`src/rtl/mips_pkg.sv`:
```
// mips_pkg -- shared pipeline definitions for the MIPS hazard unit.
//   fwd_e    : Execute operand source select (register file / WB / MEM).
//   stage_t  : shadow pipeline entry {RegWrite, MemtoReg, WriteReg, Rs, Rt}.
//   STAGE_W  : width of one stage entry.
//   CNT_MAX  : saturation value of the load-use stall counter.
package mips_pkg;

  typedef enum logic [1:0] {
    FWD_RF  = 2'b00,
    FWD_WB  = 2'b01,
    FWD_MEM = 2'b10
  } fwd_e;

  typedef struct packed {
    logic       reg_write;
    logic       mem_to_reg;
    logic [4:0] write_reg;
    logic [4:0] rs;
    logic [4:0] rt;
  } stage_t;

  localparam int STAGE_W = $bits(stage_t);
  localparam logic [15:0] CNT_MAX = 16'hFFFF;

endpackage

```
`src/rtl/hazard_ctrl_fwd_sel.sv`:
```
// fwd_sel -- picks the Execute-stage source for one operand.
//   src : source register number held in the E entry
//   mem : Memory-stage shadow entry
//   wb  : Writeback-stage shadow entry
//   fwd : FWD_MEM / FWD_WB / FWD_RF
// The Memory stage holds the younger producer, so it is checked first.
module fwd_sel
  import mips_pkg::*;
(
  input  logic [4:0] src,
  input  stage_t     mem,
  input  stage_t     wb,
  output logic [1:0] fwd
);

  logic mem_hit, wb_hit;

  // $0 is hard-wired zero: a write to it is never a real producer.
  assign mem_hit = mem.reg_write && (mem.write_reg != 5'd0) && (mem.write_reg == src);
  assign wb_hit  = wb.reg_write  && (wb.write_reg  != 5'd0) && (wb.write_reg  == src);

  always_comb begin
    fwd = FWD_RF;
    if (mem_hit)     fwd = FWD_MEM;
    else if (wb_hit) fwd = FWD_WB;
  end

  // Only the producer fields of M/W matter for forwarding.
  logic unused_bits;
  assign unused_bits = ^{mem.mem_to_reg, mem.rs, mem.rt, wb.mem_to_reg, wb.rs, wb.rt};

endmodule

```
`src/rtl/hazard_ctrl.sv`:
```
// hazard_ctrl -- load-use stall, jump flush and operand forwarding control
// for a 5-stage MIPS pipeline. Keeps its own shadow of the E/M/W stages.
//   i_Clk, Reset                  : clock, synchronous active-high reset
//   i_RsD/i_RtD, i_UsesRsD/RtD     : Decode sources and whether they are read
//   i_RegWriteD, i_MemtoRegD,
//   i_WriteRegD                   : Decode destination info (post RegDst)
//   i_JumpD                       : taken jump/branch resolved in Decode
//   o_StallF/o_StallD             : hold PC and F/D register
//   o_FlushD/o_FlushE             : clear F/D register / D/E register
//   o_FwdAE/o_FwdBE               : Execute operand source select
//   o_StallCnt                    : saturating count of load-use stall cycles
module hazard_ctrl
  import mips_pkg::*;
(
  input  logic        i_Clk,
  input  logic        Reset,
  input  logic [4:0]  i_RsD,
  input  logic [4:0]  i_RtD,
  input  logic        i_UsesRsD,
  input  logic        i_UsesRtD,
  input  logic        i_RegWriteD,
  input  logic        i_MemtoRegD,
  input  logic [4:0]  i_WriteRegD,
  input  logic        i_JumpD,
  output logic        o_StallF,
  output logic        o_StallD,
  output logic        o_FlushD,
  output logic        o_FlushE,
  output logic [1:0]  o_FwdAE,
  output logic [1:0]  o_FwdBE,
  output logic [15:0] o_StallCnt
);

  localparam int NUM_OPS = 2;

  stage_t      stg_e, stg_m, stg_w;
  stage_t      dec;
  logic        lu;
  logic [15:0] stall_cnt;

  assign dec = '{reg_write:  i_RegWriteD,
                 mem_to_reg: i_MemtoRegD,
                 write_reg:  i_WriteRegD,
                 rs:         i_RsD,
                 rt:         i_RtD};

  // Load in E whose result a Decode source needs: one bubble is enough since
  // the load reaches M next cycle and becomes forwardable from WB after that.
  assign lu = stg_e.mem_to_reg && (stg_e.write_reg != 5'd0) &&
              ((i_UsesRsD && (i_RsD == stg_e.write_reg)) ||
               (i_UsesRtD && (i_RtD == stg_e.write_reg)));

  assign o_StallF   = lu;
  assign o_StallD   = lu;
  assign o_FlushE   = lu;
  // Stall wins over a jump; the held jump is seen again next cycle.
  assign o_FlushD   = i_JumpD && !lu;
  assign o_StallCnt = stall_cnt;

  always_ff @(posedge i_Clk) begin
    if (Reset) begin
      stg_e     <= '0;
      stg_m     <= '0;
      stg_w     <= '0;
      stall_cnt <= '0;
    end else begin
      stg_w <= stg_m;
      stg_m <= stg_e;
      stg_e <= lu ? stage_t'('0) : dec;
      if (lu && stall_cnt != CNT_MAX) stall_cnt <= stall_cnt + 16'd1;
    end
  end

  // Forwarding uses registered state only: operand 0 = Rs (A), 1 = Rt (B).
  logic [NUM_OPS-1:0][4:0] op_src;
  logic [NUM_OPS-1:0][1:0] op_fwd;

  assign op_src[0] = stg_e.rs;
  assign op_src[1] = stg_e.rt;

  genvar g;
  generate
    for (g = 0; g < NUM_OPS; g++) begin : g_op
      fwd_sel u_fwd (
        .src (op_src[g]),
        .mem (stg_m),
        .wb  (stg_w),
        .fwd (op_fwd[g])
      );
    end
  endgenerate

  assign o_FwdAE = op_fwd[0];
  assign o_FwdBE = op_fwd[1];

endmodule
```
`config.mk`:
```
export PLATFORM = ihp-sg13g2
export DESIGN_NAME = hazard_ctrl
export DESIGN_NICKNAME = d
export VERILOG_FILES = /design/src/rtl/mips_pkg.sv /design/src/rtl/hazard_ctrl_fwd_sel.sv /design/src/rtl/hazard_ctrl.sv
export SDC_FILE = /design/constraint.sdc
export NUM_CORES = 1
export LEC_CHECK = 0
export BUFFER_PORTS_ARGS = -buffer_cell sg13g2_buf_2
export CORE_ASPECT_RATIO = 1.1
export CORE_MARGIN = 24
export CORE_UTILIZATION = 50
export CTS_BUF_LIST = sg13g2_buf_16
export CTS_CLUSTER_DIAMETER = 150
export CTS_CLUSTER_SIZE = 4
export DETAILED_ROUTE_END_ITERATION = 8
export PLACE_DENSITY = 0.74
export SLEW_MARGIN = 40
export SYNTH_ARGS = -nofsm -noshare
export SYNTH_HDL_FRONTEND = slang
export SYNTH_SLANG_ARGS = --single-unit
```
`constraint.sdc`:
```
create_clock -name i_Clk -period 1.9 [get_ports i_Clk]
set_input_delay 0.19 -clock i_Clk [delete_from_list [all_inputs] [get_ports i_Clk]]
set_output_delay 0.19 -clock i_Clk [all_outputs]
set_load 0.05 [all_outputs]
```
# Yosys cells after proc, flatten, opt, wreduce, memory -nomap -nowiden
# Cells that the tools add are included.
[classes]
addsub = 1
n_eq_ne = 7
n_mux = 4
n_reduce_logical = 18
[ops]
columns = ["op", "count"]
rows = [
  ["$eq A5 B5 Y1", 6],
  ["$add A16 B1 Y16 const B", 1],
  ["$ne A16 B16 Y1 const B", 1],
  ["$reduce_bool A5 Y1", 3],
  ["$logic_and A1 B1 Y1", 12],
  ["$mux W2", 2],
  ["$mux W1", 2],
  ["$reduce_or A2 Y1", 1],
  ["$logic_not A1 Y1", 1],
  ["$logic_or A1 B1 Y1", 1],
]
[totals]
regBits = 45
in_bits = 22
word_cells = 40

# Logic depth before layout (Yosys ltp)
# Gate-level depths: netlist of the first run.
[logic_depth]
depth_word = 6
depth_mapped = 7

# Hierarchy
# Synthesis of the first run repeated with hierarchy kept, for this count alone.
[unflattened]
hier_cells = 300
hier_area_um2 = 5581.1
[by_module_without_submodules]
columns = ["mod", "n_inst", "cells_per_inst", "area_per_inst_um2"]
rows = [
  ["hazard_ctrl", 1, 258, 5051.3],
  ["fwd_sel", 2, 21, 264.9],
]

# Worst setup path after synthesis of the first run
# Ideal clock, no wire load.
[synth_path]
path_type = "register to output"
from = "register stg_e[10] (netlist name)"
to = "output port o_FlushD"
arrival_ps = 1482
path_slack_ps = 228
path_stages_with_launch = 7
n_path_buf = 1
path_cell_list = "dfrbpq_1 -> xor2_1 -> nor4_1 -> a22oi_1 -> buf_1 -> nor2_1 -> nor2b_1"
[synth_between]
elab_chain_len = 6
word_cells_on_any_way = 10
cone_classes = "eq/ne (2); reduce/logical (8)"
[synth_rtl]
columns = ["item", "line_no", "text"]
rows = [
  ["from (decl)", "hazard_ctrl.sv:36", "stage_t stg_e, stg_m, stg_w;"],
  ["from (signal assigned)", "hazard_ctrl.sv:69", "stg_e <= lu ? stage_t'('0) : dec;"],
  ["$eq A5 B5 Y1, on equally long branches", "hazard_ctrl.sv:50, hazard_ctrl.sv:51", ""],
  ["$logic_and A1 B1 Y1, on equally long branches", "hazard_ctrl.sv:50, hazard_ctrl.sv:51", ""],
  ["$logic_or A1 B1 Y1", "hazard_ctrl.sv:50", "((i_UsesRsD && (i_RsD == stg_e.write_reg)) ||"],
  ["$logic_and A1 B1 Y1 (*)", "hazard_ctrl.sv:49", "assign lu = stg_e.mem_to_reg && (stg_e.write_reg != 5'd0) &&"],
  ["net o_FlushE", "hazard_ctrl.sv:28", "output logic o_FlushE,"],
  ["$logic_not A1 Y1 (*)", "hazard_ctrl.sv:57", "assign o_FlushD = i_JumpD && !lu;"],
  ["$logic_and A1 B1 Y1 (*)", "hazard_ctrl.sv:57", ""],
  ["to (decl)", "hazard_ctrl.sv:27", "output logic o_FlushD,"],
]
# Mark *: on every way through the listed nets, which the timed path passes. The rest lies on a longest branch.

# Worst setup path after layout of the first run
[layout_path]
from = "register stg_e[14] (netlist name)"
to = "output port o_FlushD"
[layout_between]
elab_chain_len = 6
word_cells_on_any_way = 10
cone_classes = "eq/ne (2); reduce/logical (8)"
[layout_rtl]
columns = ["item", "line_no"]
rows = [
  ["$eq A5 B5 Y1, on equally long branches", "hazard_ctrl.sv:50, hazard_ctrl.sv:51"],
  ["$logic_and A1 B1 Y1, on equally long branches", "hazard_ctrl.sv:50, hazard_ctrl.sv:51"],
  ["$logic_or A1 B1 Y1", "hazard_ctrl.sv:50"],
  ["$logic_and A1 B1 Y1 (*)", "hazard_ctrl.sv:49"],
  ["$logic_not A1 Y1 (*)", "hazard_ctrl.sv:57"],
  ["$logic_and A1 B1 Y1 (*)", "hazard_ctrl.sv:57"],
]
# Mark *: on every way between the ends. The rest lies on a longest branch, timed or not.

==> flow_summary.json, run 1 <==
{
  "routedWlPerCell_um": 21.1,
  "grtUsageTotal": 0.0529,
  "worst_ir_drop_vdd_v": 0.00440,
  "fin_util": 0.678,
  "yosys-top-cells-area": "dfrbpq_1 52%, xor2_1 7.5%, nor2_1 5.8%, mux2_1 4.7%, nor2b_1 4.3%",
  "first_global_vias": 1861,
  "slew_headroom": 0.852,
  "crit_slowest_cell": "dfrbpq_1",
  "first_pass_iters": 4,
  "ys_types": 29,
  "pin_count": 46,
  "post-dp-hpwl_um": 5880,
  "path_class": "reg2out",
  "cpPeakStageDelay_ns": 0.21,
  "ctsResizeCount": 0,
  "tightest_slew_ns": 0.371,
  "p_clk_frac": 0.404,
  "min_path_type": "in2reg",
  "drv_fanout": 0,
  "grt_overflow": 0,
  "worstReg2RegStart": "stg_e[14]",
  "tap_cells": 0,
  "reg2regPathDepth": 7,
  "holdPathEnd": "stg_e[10]",
  "critical_path_arrival_ns": 1.35,
  "post-synth-top-count-cell": "dfrbpq_1",
  "insertion_delay_ns": 0.16,
  "synth_top_area_share": 0.517,
  "path_max_fanout": 8,
  "fin_setup_tns_ns": 0,
  "power_frac_comb": 0.045,
  "seq_area_sq_um": 2200,
  "crit_path_end_kind": "output pin",
  "swShare": 0.148,
  "clock_sinks": 45,
  "switchingPower_uw": 357,
  "powerDensity_nw_per_um2": 446,
  "core_sq_um": 7970,
  "cp.required_ns": 1.71,
  "port_buffers": 45,
  "yosysWarnings": 1,
  "ff2ff_setup_slack_ns": 0.51,
  "synthFlopType": "dfrbpq_1",
  "synth_seq_area_share": 0.517,
  "clockBufferDepth": 2,
  "place.gp.congestion": 0.495,
  "yosysTopAreaCell": "dfrbpq_1",
  "whs_path_depth": 3,
  "syn-cell-area_sq_um": 4260,
  "period_minus_slack_ns": 1.54,
  "p_leak_nw": 189,
  "syn_inst": 250,
  "start_util": 0.535,
  "startpoint_type": "register",
  "multi_input_area_sq_um": 1820,
  "wirelength_um": 7400,
  "drive_gt1_frac": 0.166,
  "finalSetupViolCount": 0,
  "ctsHoldBuffers": 0,
  "crit_family": "simple AND/OR/NAND/NOR gates",
  "tritoncts": "built",
  "maxSlewViolCount": 0,
  "grt_max_degree": 9,
  "fin_skew_ns": 0.00291,
  "numCtsBuffers": 9,
  "cts_htree_levels": 3,
  "drtIter0Drc": 100,
  "cts.clk_slew.worst_paths_ns": 0.02,
  "synth_area_per_cell_sq_um": 17.0,
  "antenna_found_initial": 0,
  "grt_pass1_wl_um": 11500,
  "drc_errors": 0,
  "cts_root_buf": "buf_16",
  "die_w_um": 136,
  "area_delta_synth_final_pct": 26.8,
  "chipHeight_um": 145,
  "drv_cap": 0,
  "fmax_mhz": 651,
  "row_count": 24,
  "cts_setup_buffers": 0,
  "synth-seq-cells": 45,
  "finalHoldViolations": 0,
  "seqPwrFrac": 0.551,
  "crit_buf_inv": 2,
  "finalCritPeriodShare": 0.808,
  "synth_common_cells": "45 x dfrbpq_1, 34 x nor2_1, 26 x inv_1",
  "ant_nets": 0,
  "rsz0062_at_grt": "no",
  "power.internal_mw": 2.05,
  "cp_cell_sequence": "xor2_1, nor4_1, a22oi_1, buf_1, nor2_1, nor2b_1, buf_2",
  "dieArea_sq_um": 19700,
  "antenna_cells": 0,
  "min-delay-start": "i_WriteRegD[0]",
  "outcome": "complete, no violations",
  "vias_per_cell": 5.03,
  "nNetsFinal": 371,
  "fillCellCount": 396,
  "dr_total_vias": 1759,
  "r2r_end": "o_StallCnt[9]"
}
stage by stage:
step	power, mW	setup WS [ns]	cells	hold slack (ns)	area, sq um
after floorplan	1.41	0.228	294	0.246	4580
after global placement	1.44	0.494	338	0.249	4980
after detailed placement	1.44	0.485	338	0.251	4980
after CTS	2.43	0.333	350	0.158	5400
after global routing	2.48	0.179	350	0.160	5400
final	2.41	0.364	350	0.173	5400
cells by family (layout without fill, tap and decap cells):
group | count (synthesis) | in the layout | share of synthesized area
xor gates and xnor gates | 30 | 30 | 0.102
other | 1 | 45 | 0.00170
buffers and inverters | 38 | 94 | 0.0545
muxes | 11 | 11 | 0.0468
DFF | 45 | 45 | 0.517
AOI/OAI and AO/OA | 14 | 14 | 0.0336
and+or+nand+nor | 111 | 111 | 0.244
worst min-delay path: stages:
cell and delay (ns):
buf_2 0.06, inv_1 0.03, nor2_1 0.03
metal layers:
| layer | track usage | vias up | wire [um] | share of wire |
|---|---|---|---|---|
| Metal1 | - | 1013 | - | - |
| Metal4 | 0 | 0 | 78 | 0.011 |
| Metal5 | 0 | - | 0 | 0 |
| Metal3 | 0.0826 | 15 | 3220 | 0.43 |
| Metal2 | 0.133 | 731 | 4100 | 0.55 |
state kept, by name, indices dropped and copies added, names as in the netlist:
signal	flops
stg_m	6
stg_e	7
op_src	10
o_StallCnt	16
stg_w	6
how the worst max path moves through the flow:
stage | start | depth (start not counted) | end
2_1_floorplan | stg_e[10] | 6 | o_FlushD
3_3_place_gp | i_RsD[0] | 8 | o_StallCnt[9]
3_5_place_dp | i_RsD[0] | 8 | o_StallCnt[9]
4_1_cts | stg_e[12] | 7 | o_FlushD
5_1_grt | stg_e[10] | 7 | o_FlushD
6_report | stg_e[14] | 7 | o_FlushD
cell type report:
type / count / share of cell area
inverters: 26 / 0.0262
repair buffers: 56 / 0.0904
tie cells: 45 / 0.0605
flip-flops and latches: 45 / 0.408
clock inverters: 3 / 0.00302
multi-input cells: 166 / 0.336
clock buffers: 9 / 0.0756
cells in the final DEF, fill, tap and decap left out:
cell      count
a221oi_1      1
buf_16        9
nand4_1       7
mux2_1       11
nor2b_2       1
nor2_1       34
nor4_1       10
nor3_2        1
a21o_1        1
nor3_1        9
inv_1        29
xnor2_1       8
and2_1        5
dfrbpq_1     45
nand3_1      10
a22oi_1       1
or3_1         3
nand3b_1      1
a21oi_1       4
buf_1        11
or4_1         5
or2_1         2
nand2_1       2
xor2_1       22
buf_2        45
tiehi        45
nor4_2        1
a21oi_2       1
nor2b_1      20
o21ai_1       6
power groups by stage:
stage	combinational (mW)	sequential [mW]	clock, mW
finish	0.109	1.33	0.973
global route	0.122	1.33	1.03
CTS	0.108	1.33	0.991
detailed placement	0.107	1.34	0
global placement	0.104	1.34	0
floorplan	0.0749	1.33	0
Note: power is estimated with default switching activity, not from simulation.
==> run 2: changes to the inputs <==
--- a/config.mk
+++ b/config.mk
@@ -5,6 +5,7 @@
 export SDC_FILE = /design/constraint.sdc
 export NUM_CORES = 1
 export LEC_CHECK = 0
+export ABC_AREA = 1
 export BUFFER_PORTS_ARGS = -buffer_cell sg13g2_buf_2
 export CORE_ASPECT_RATIO = 1.1
 export CORE_MARGIN = 24
==> constraint.sdc (replaced) <==
create_clock -name i_Clk -period 1.55 [get_ports i_Clk]
set_input_delay 0.155 -clock i_Clk [delete_from_list [all_inputs] [get_ports i_Clk]]
set_output_delay 0.155 -clock i_Clk [all_outputs]
set_load 0.05 [all_outputs]
==> flow_summary.json, run 2 <==
{
  "outcome": "finished with violations",
  "violations": "negative setup slack",
  "tritoncts": "built",
  "wirelength_um": 8670,
  "dpl_cell_area_sq_um": 4830,
  "syn-cell-area_sq_um": 4140,
  "chipHeight_um": 143,
  "drive_gt1_frac": 0.286,
  "startpoint_type": "register",
  "syn_inst": 252,
  "grt_max_degree": 9,
  "worstReg2RegStart": "o_StallCnt[2]",
  "largest_reg_flops": 16,
  "clock_sinks": 45,
  "nNetsFinal": 412,
  "synthFlopType": "dfrbpq_1",
  "dr_total_vias": 2012,
  "antenna_found_initial": 0,
  "finalSetupViolCount": 16,
  "cts_root_buf": "buf_16",
  "setup_ws_ns": -0.0980,
  "ctsHoldBuffers": 0,
  "synth_common_cells": "45 x dfrbpq_1, 30 x inv_1, 30 x nor2_1",
  "ys_types": 24,
  "fillCellCount": 344,
  "metal2_usage": 0.173,
  "multi_input_area_sq_um": 1770,
  "insertion_delay_ns": 0.16,
  "use_metal3": 0.0810,
  "path_max_fanout": 8,
  "fin_setup_tns_ns": -1.05,
  "min_path_type": "in2reg",
  "p_leak_nw": 170,
  "fmax_mhz": 607,
  "clockBufferDepth": 2,
  "start_util": 0.528,
  "finalHoldViolations": 0,
  "cts_htree_levels": 3,
  "port_buffers": 45,
  "dieArea_sq_um": 19300,
  "crit_path_end_kind": "register",
  "grtUsageTotal": 0.0611,
  "synth_area_per_cell_sq_um": 16.4,
  "pin_count": 46,
  "synth-seq-cells": 45,
  "r2r_end": "o_StallCnt[4]",
  "place.gp.congestion": 0.515,
  "slew_headroom": 0.916,
  "seq_area_sq_um": 2210,
  "fin_skew_ns": 0.00378,
  "drc_errors": 0,
  "min-delay-start": "i_RegWriteD",
  "drtIter0Drc": 187,
  "die_w_um": 135,
  "p_clk_frac": 0.407,
  "antenna_cells": 0,
  "layout.cells.non_filler": 391,
  "power_frac_comb": 0.045,
  "whs_path_depth": 2,
  "place_inst": 342,
  "seqPwrFrac": 0.548,
  "yosysTopAreaCell": "dfrbpq_1",
  "powerDensity_nw_per_um2": 515,
  "switchingPower_uw": 454,
  "path_class": "reg2reg",
  "first_global_vias": 1964,
  "tightest_slew_ns": 0.211,
  "top_usage_layer": "Metal2",
  "yosysWarnings": 1,
  "grt_overflow": 0,
  "yosys-top-cells-area": "dfrbpq_1 53%, xnor2_1 8.4%, nor2_1 5.3%, nand2_1 4.4%, nor2b_1 4.2%",
  "first_pass_iters": 4,
  "swShare": 0.153,
  "row_count": 24,
  "synth_seq_area_share": 0.533,
  "area_delta_synth_final_pct": 39.4,
  "numCtsBuffers": 9,
  "vias_per_cell": 5.15,
  "maxSlewViolCount": 0,
  "post-dp-hpwl_um": 5680,
  "ff2ff_setup_slack_ns": -0.1,
  "ant_nets": 0,
  "holdPathEnd": "stg_e[16]",
  "critical_path_arrival_ns": 1.69,
  "grt_pass1_wl_um": 12800,
  "final_cell_area_sq_um": 5770,
  "rsz0062_at_grt": "yes",
  "synth_top_area_share": 0.533,
  "use_metal4": 0.00220,
  "period_minus_slack_ns": 1.65,
  "post-synth-top-count-cell": "dfrbpq_1",
  "power.internal_mw": 2.52,
  "final_cell_mix": "45 x buf_2, 45 x tiehi, 41 x dfrbpq_1",
  "reg2regPathDepth": 12,
  "routedWlPerCell_um": 22.2,
  "finalCritPeriodShare": 1.06,
  "cp.required_ns": 1.59,
  "drv_cap": 0,
  "worst_ir_drop_vdd_v": 0.00509,
  "drv_fanout": 0,
  "finalPower_mw": 2.97,
  "core_sq_um": 7840,
  "tap_cells": 0,
  "cts.clk_slew.worst_paths_ns": 0.02
}
## run 2: how the worst max path moves through the flow
stage	slack [ns]	to	start	cells past startpoint
detailed placement	-0.03	o_StallCnt[6]	o_StallCnt[0]	11
global placement	0.08	o_StallCnt[5]	o_StallCnt[0]	11
floorplan	-0.004	o_StallCnt[0]	o_StallCnt[0]	12
global route	-0.22	o_StallCnt[4]	o_StallCnt[2]	12
finish	-0.1	o_StallCnt[4]	o_StallCnt[2]	12
CTS	-0.05	o_StallCnt[6]	o_StallCnt[1]	11
## run 2: cell type report
class / count / share of cell area
Inverter: 30 / 0.0302
Sequential cell: 45 / 0.383
Timing Repair Buffer: 94 / 0.150
Clock inverter: 3 / 0.00283
Tie cell: 45 / 0.0566
Multi-Input combinational cell: 165 / 0.306
Clock buffer: 9 / 0.0708
## run 2: logic make-up (layout without fill, tap and decap cells)
logic type	Yosys count	after routing	share of synthesized area
buffers and inverters	41	136	0.0715
and+or+nand+nor	115	115	0.243
AOI/OAI and AO/OA	22	22	0.0526
xor gates and xnor gates	28	28	0.0982
DFF	45	45	0.533
other	1	45	0.00175
## run 2: timing repair
action | in CTS | in global routing
setup buffers | 34 | 9
resized for setup | 14 | 35
pin swaps | 10 | 15
endpoints found under the hold margin | 0 | 0
setup endpoints to repair | 20 | 20
## run 2: critical path, cell delays in order (launching register included)
cell	delay, ns
dfrbpq_2	0.21
inv_4	0.04
nor3_2	0.11
nand4_1	0.17
nor3_2	0.15
nand3_1	0.17
nor3_2	0.15
nand3_1	0.13
buf_2	0.12
buf_8	0.09
nand3_1	0.07
nand2_1	0.06
nor2_1	0.05
## run 2: routing by layer
| layer | part of all wire | wire length (um) |
|---|---|---|
| Metal5 | 0 | 0 |
| Metal4 | 0.035 | 304 |
| Metal3 | 0.36 | 3110 |
| Metal2 | 0.61 | 5260 |
## run 2: metrics by stage
step	hold slack (ns)	setup slack, ns	util
after CTS	0.140	-0.0478	0.711
final	0.145	-0.0980	0.736
after floorplan	0.245	-0.00414	-
after detailed placement	0.252	-0.0269	0.617
after global routing	0.129	-0.223	0.736
after global placement	0.253	0.0823	0.617
## run 2: power groups by stage
| stage | clock [mW] | sequential, mW | combinational (mW) |
|---|---|---|---|
| floorplan | 0 | 1.64 | 0.0877 |
| global route | 1.27 | 1.63 | 0.149 |
| finish | 1.21 | 1.63 | 0.134 |
| CTS | 1.21 | 1.63 | 0.126 |
| detailed placement | 0 | 1.64 | 0.124 |
| global placement | 0 | 1.64 | 0.122 |
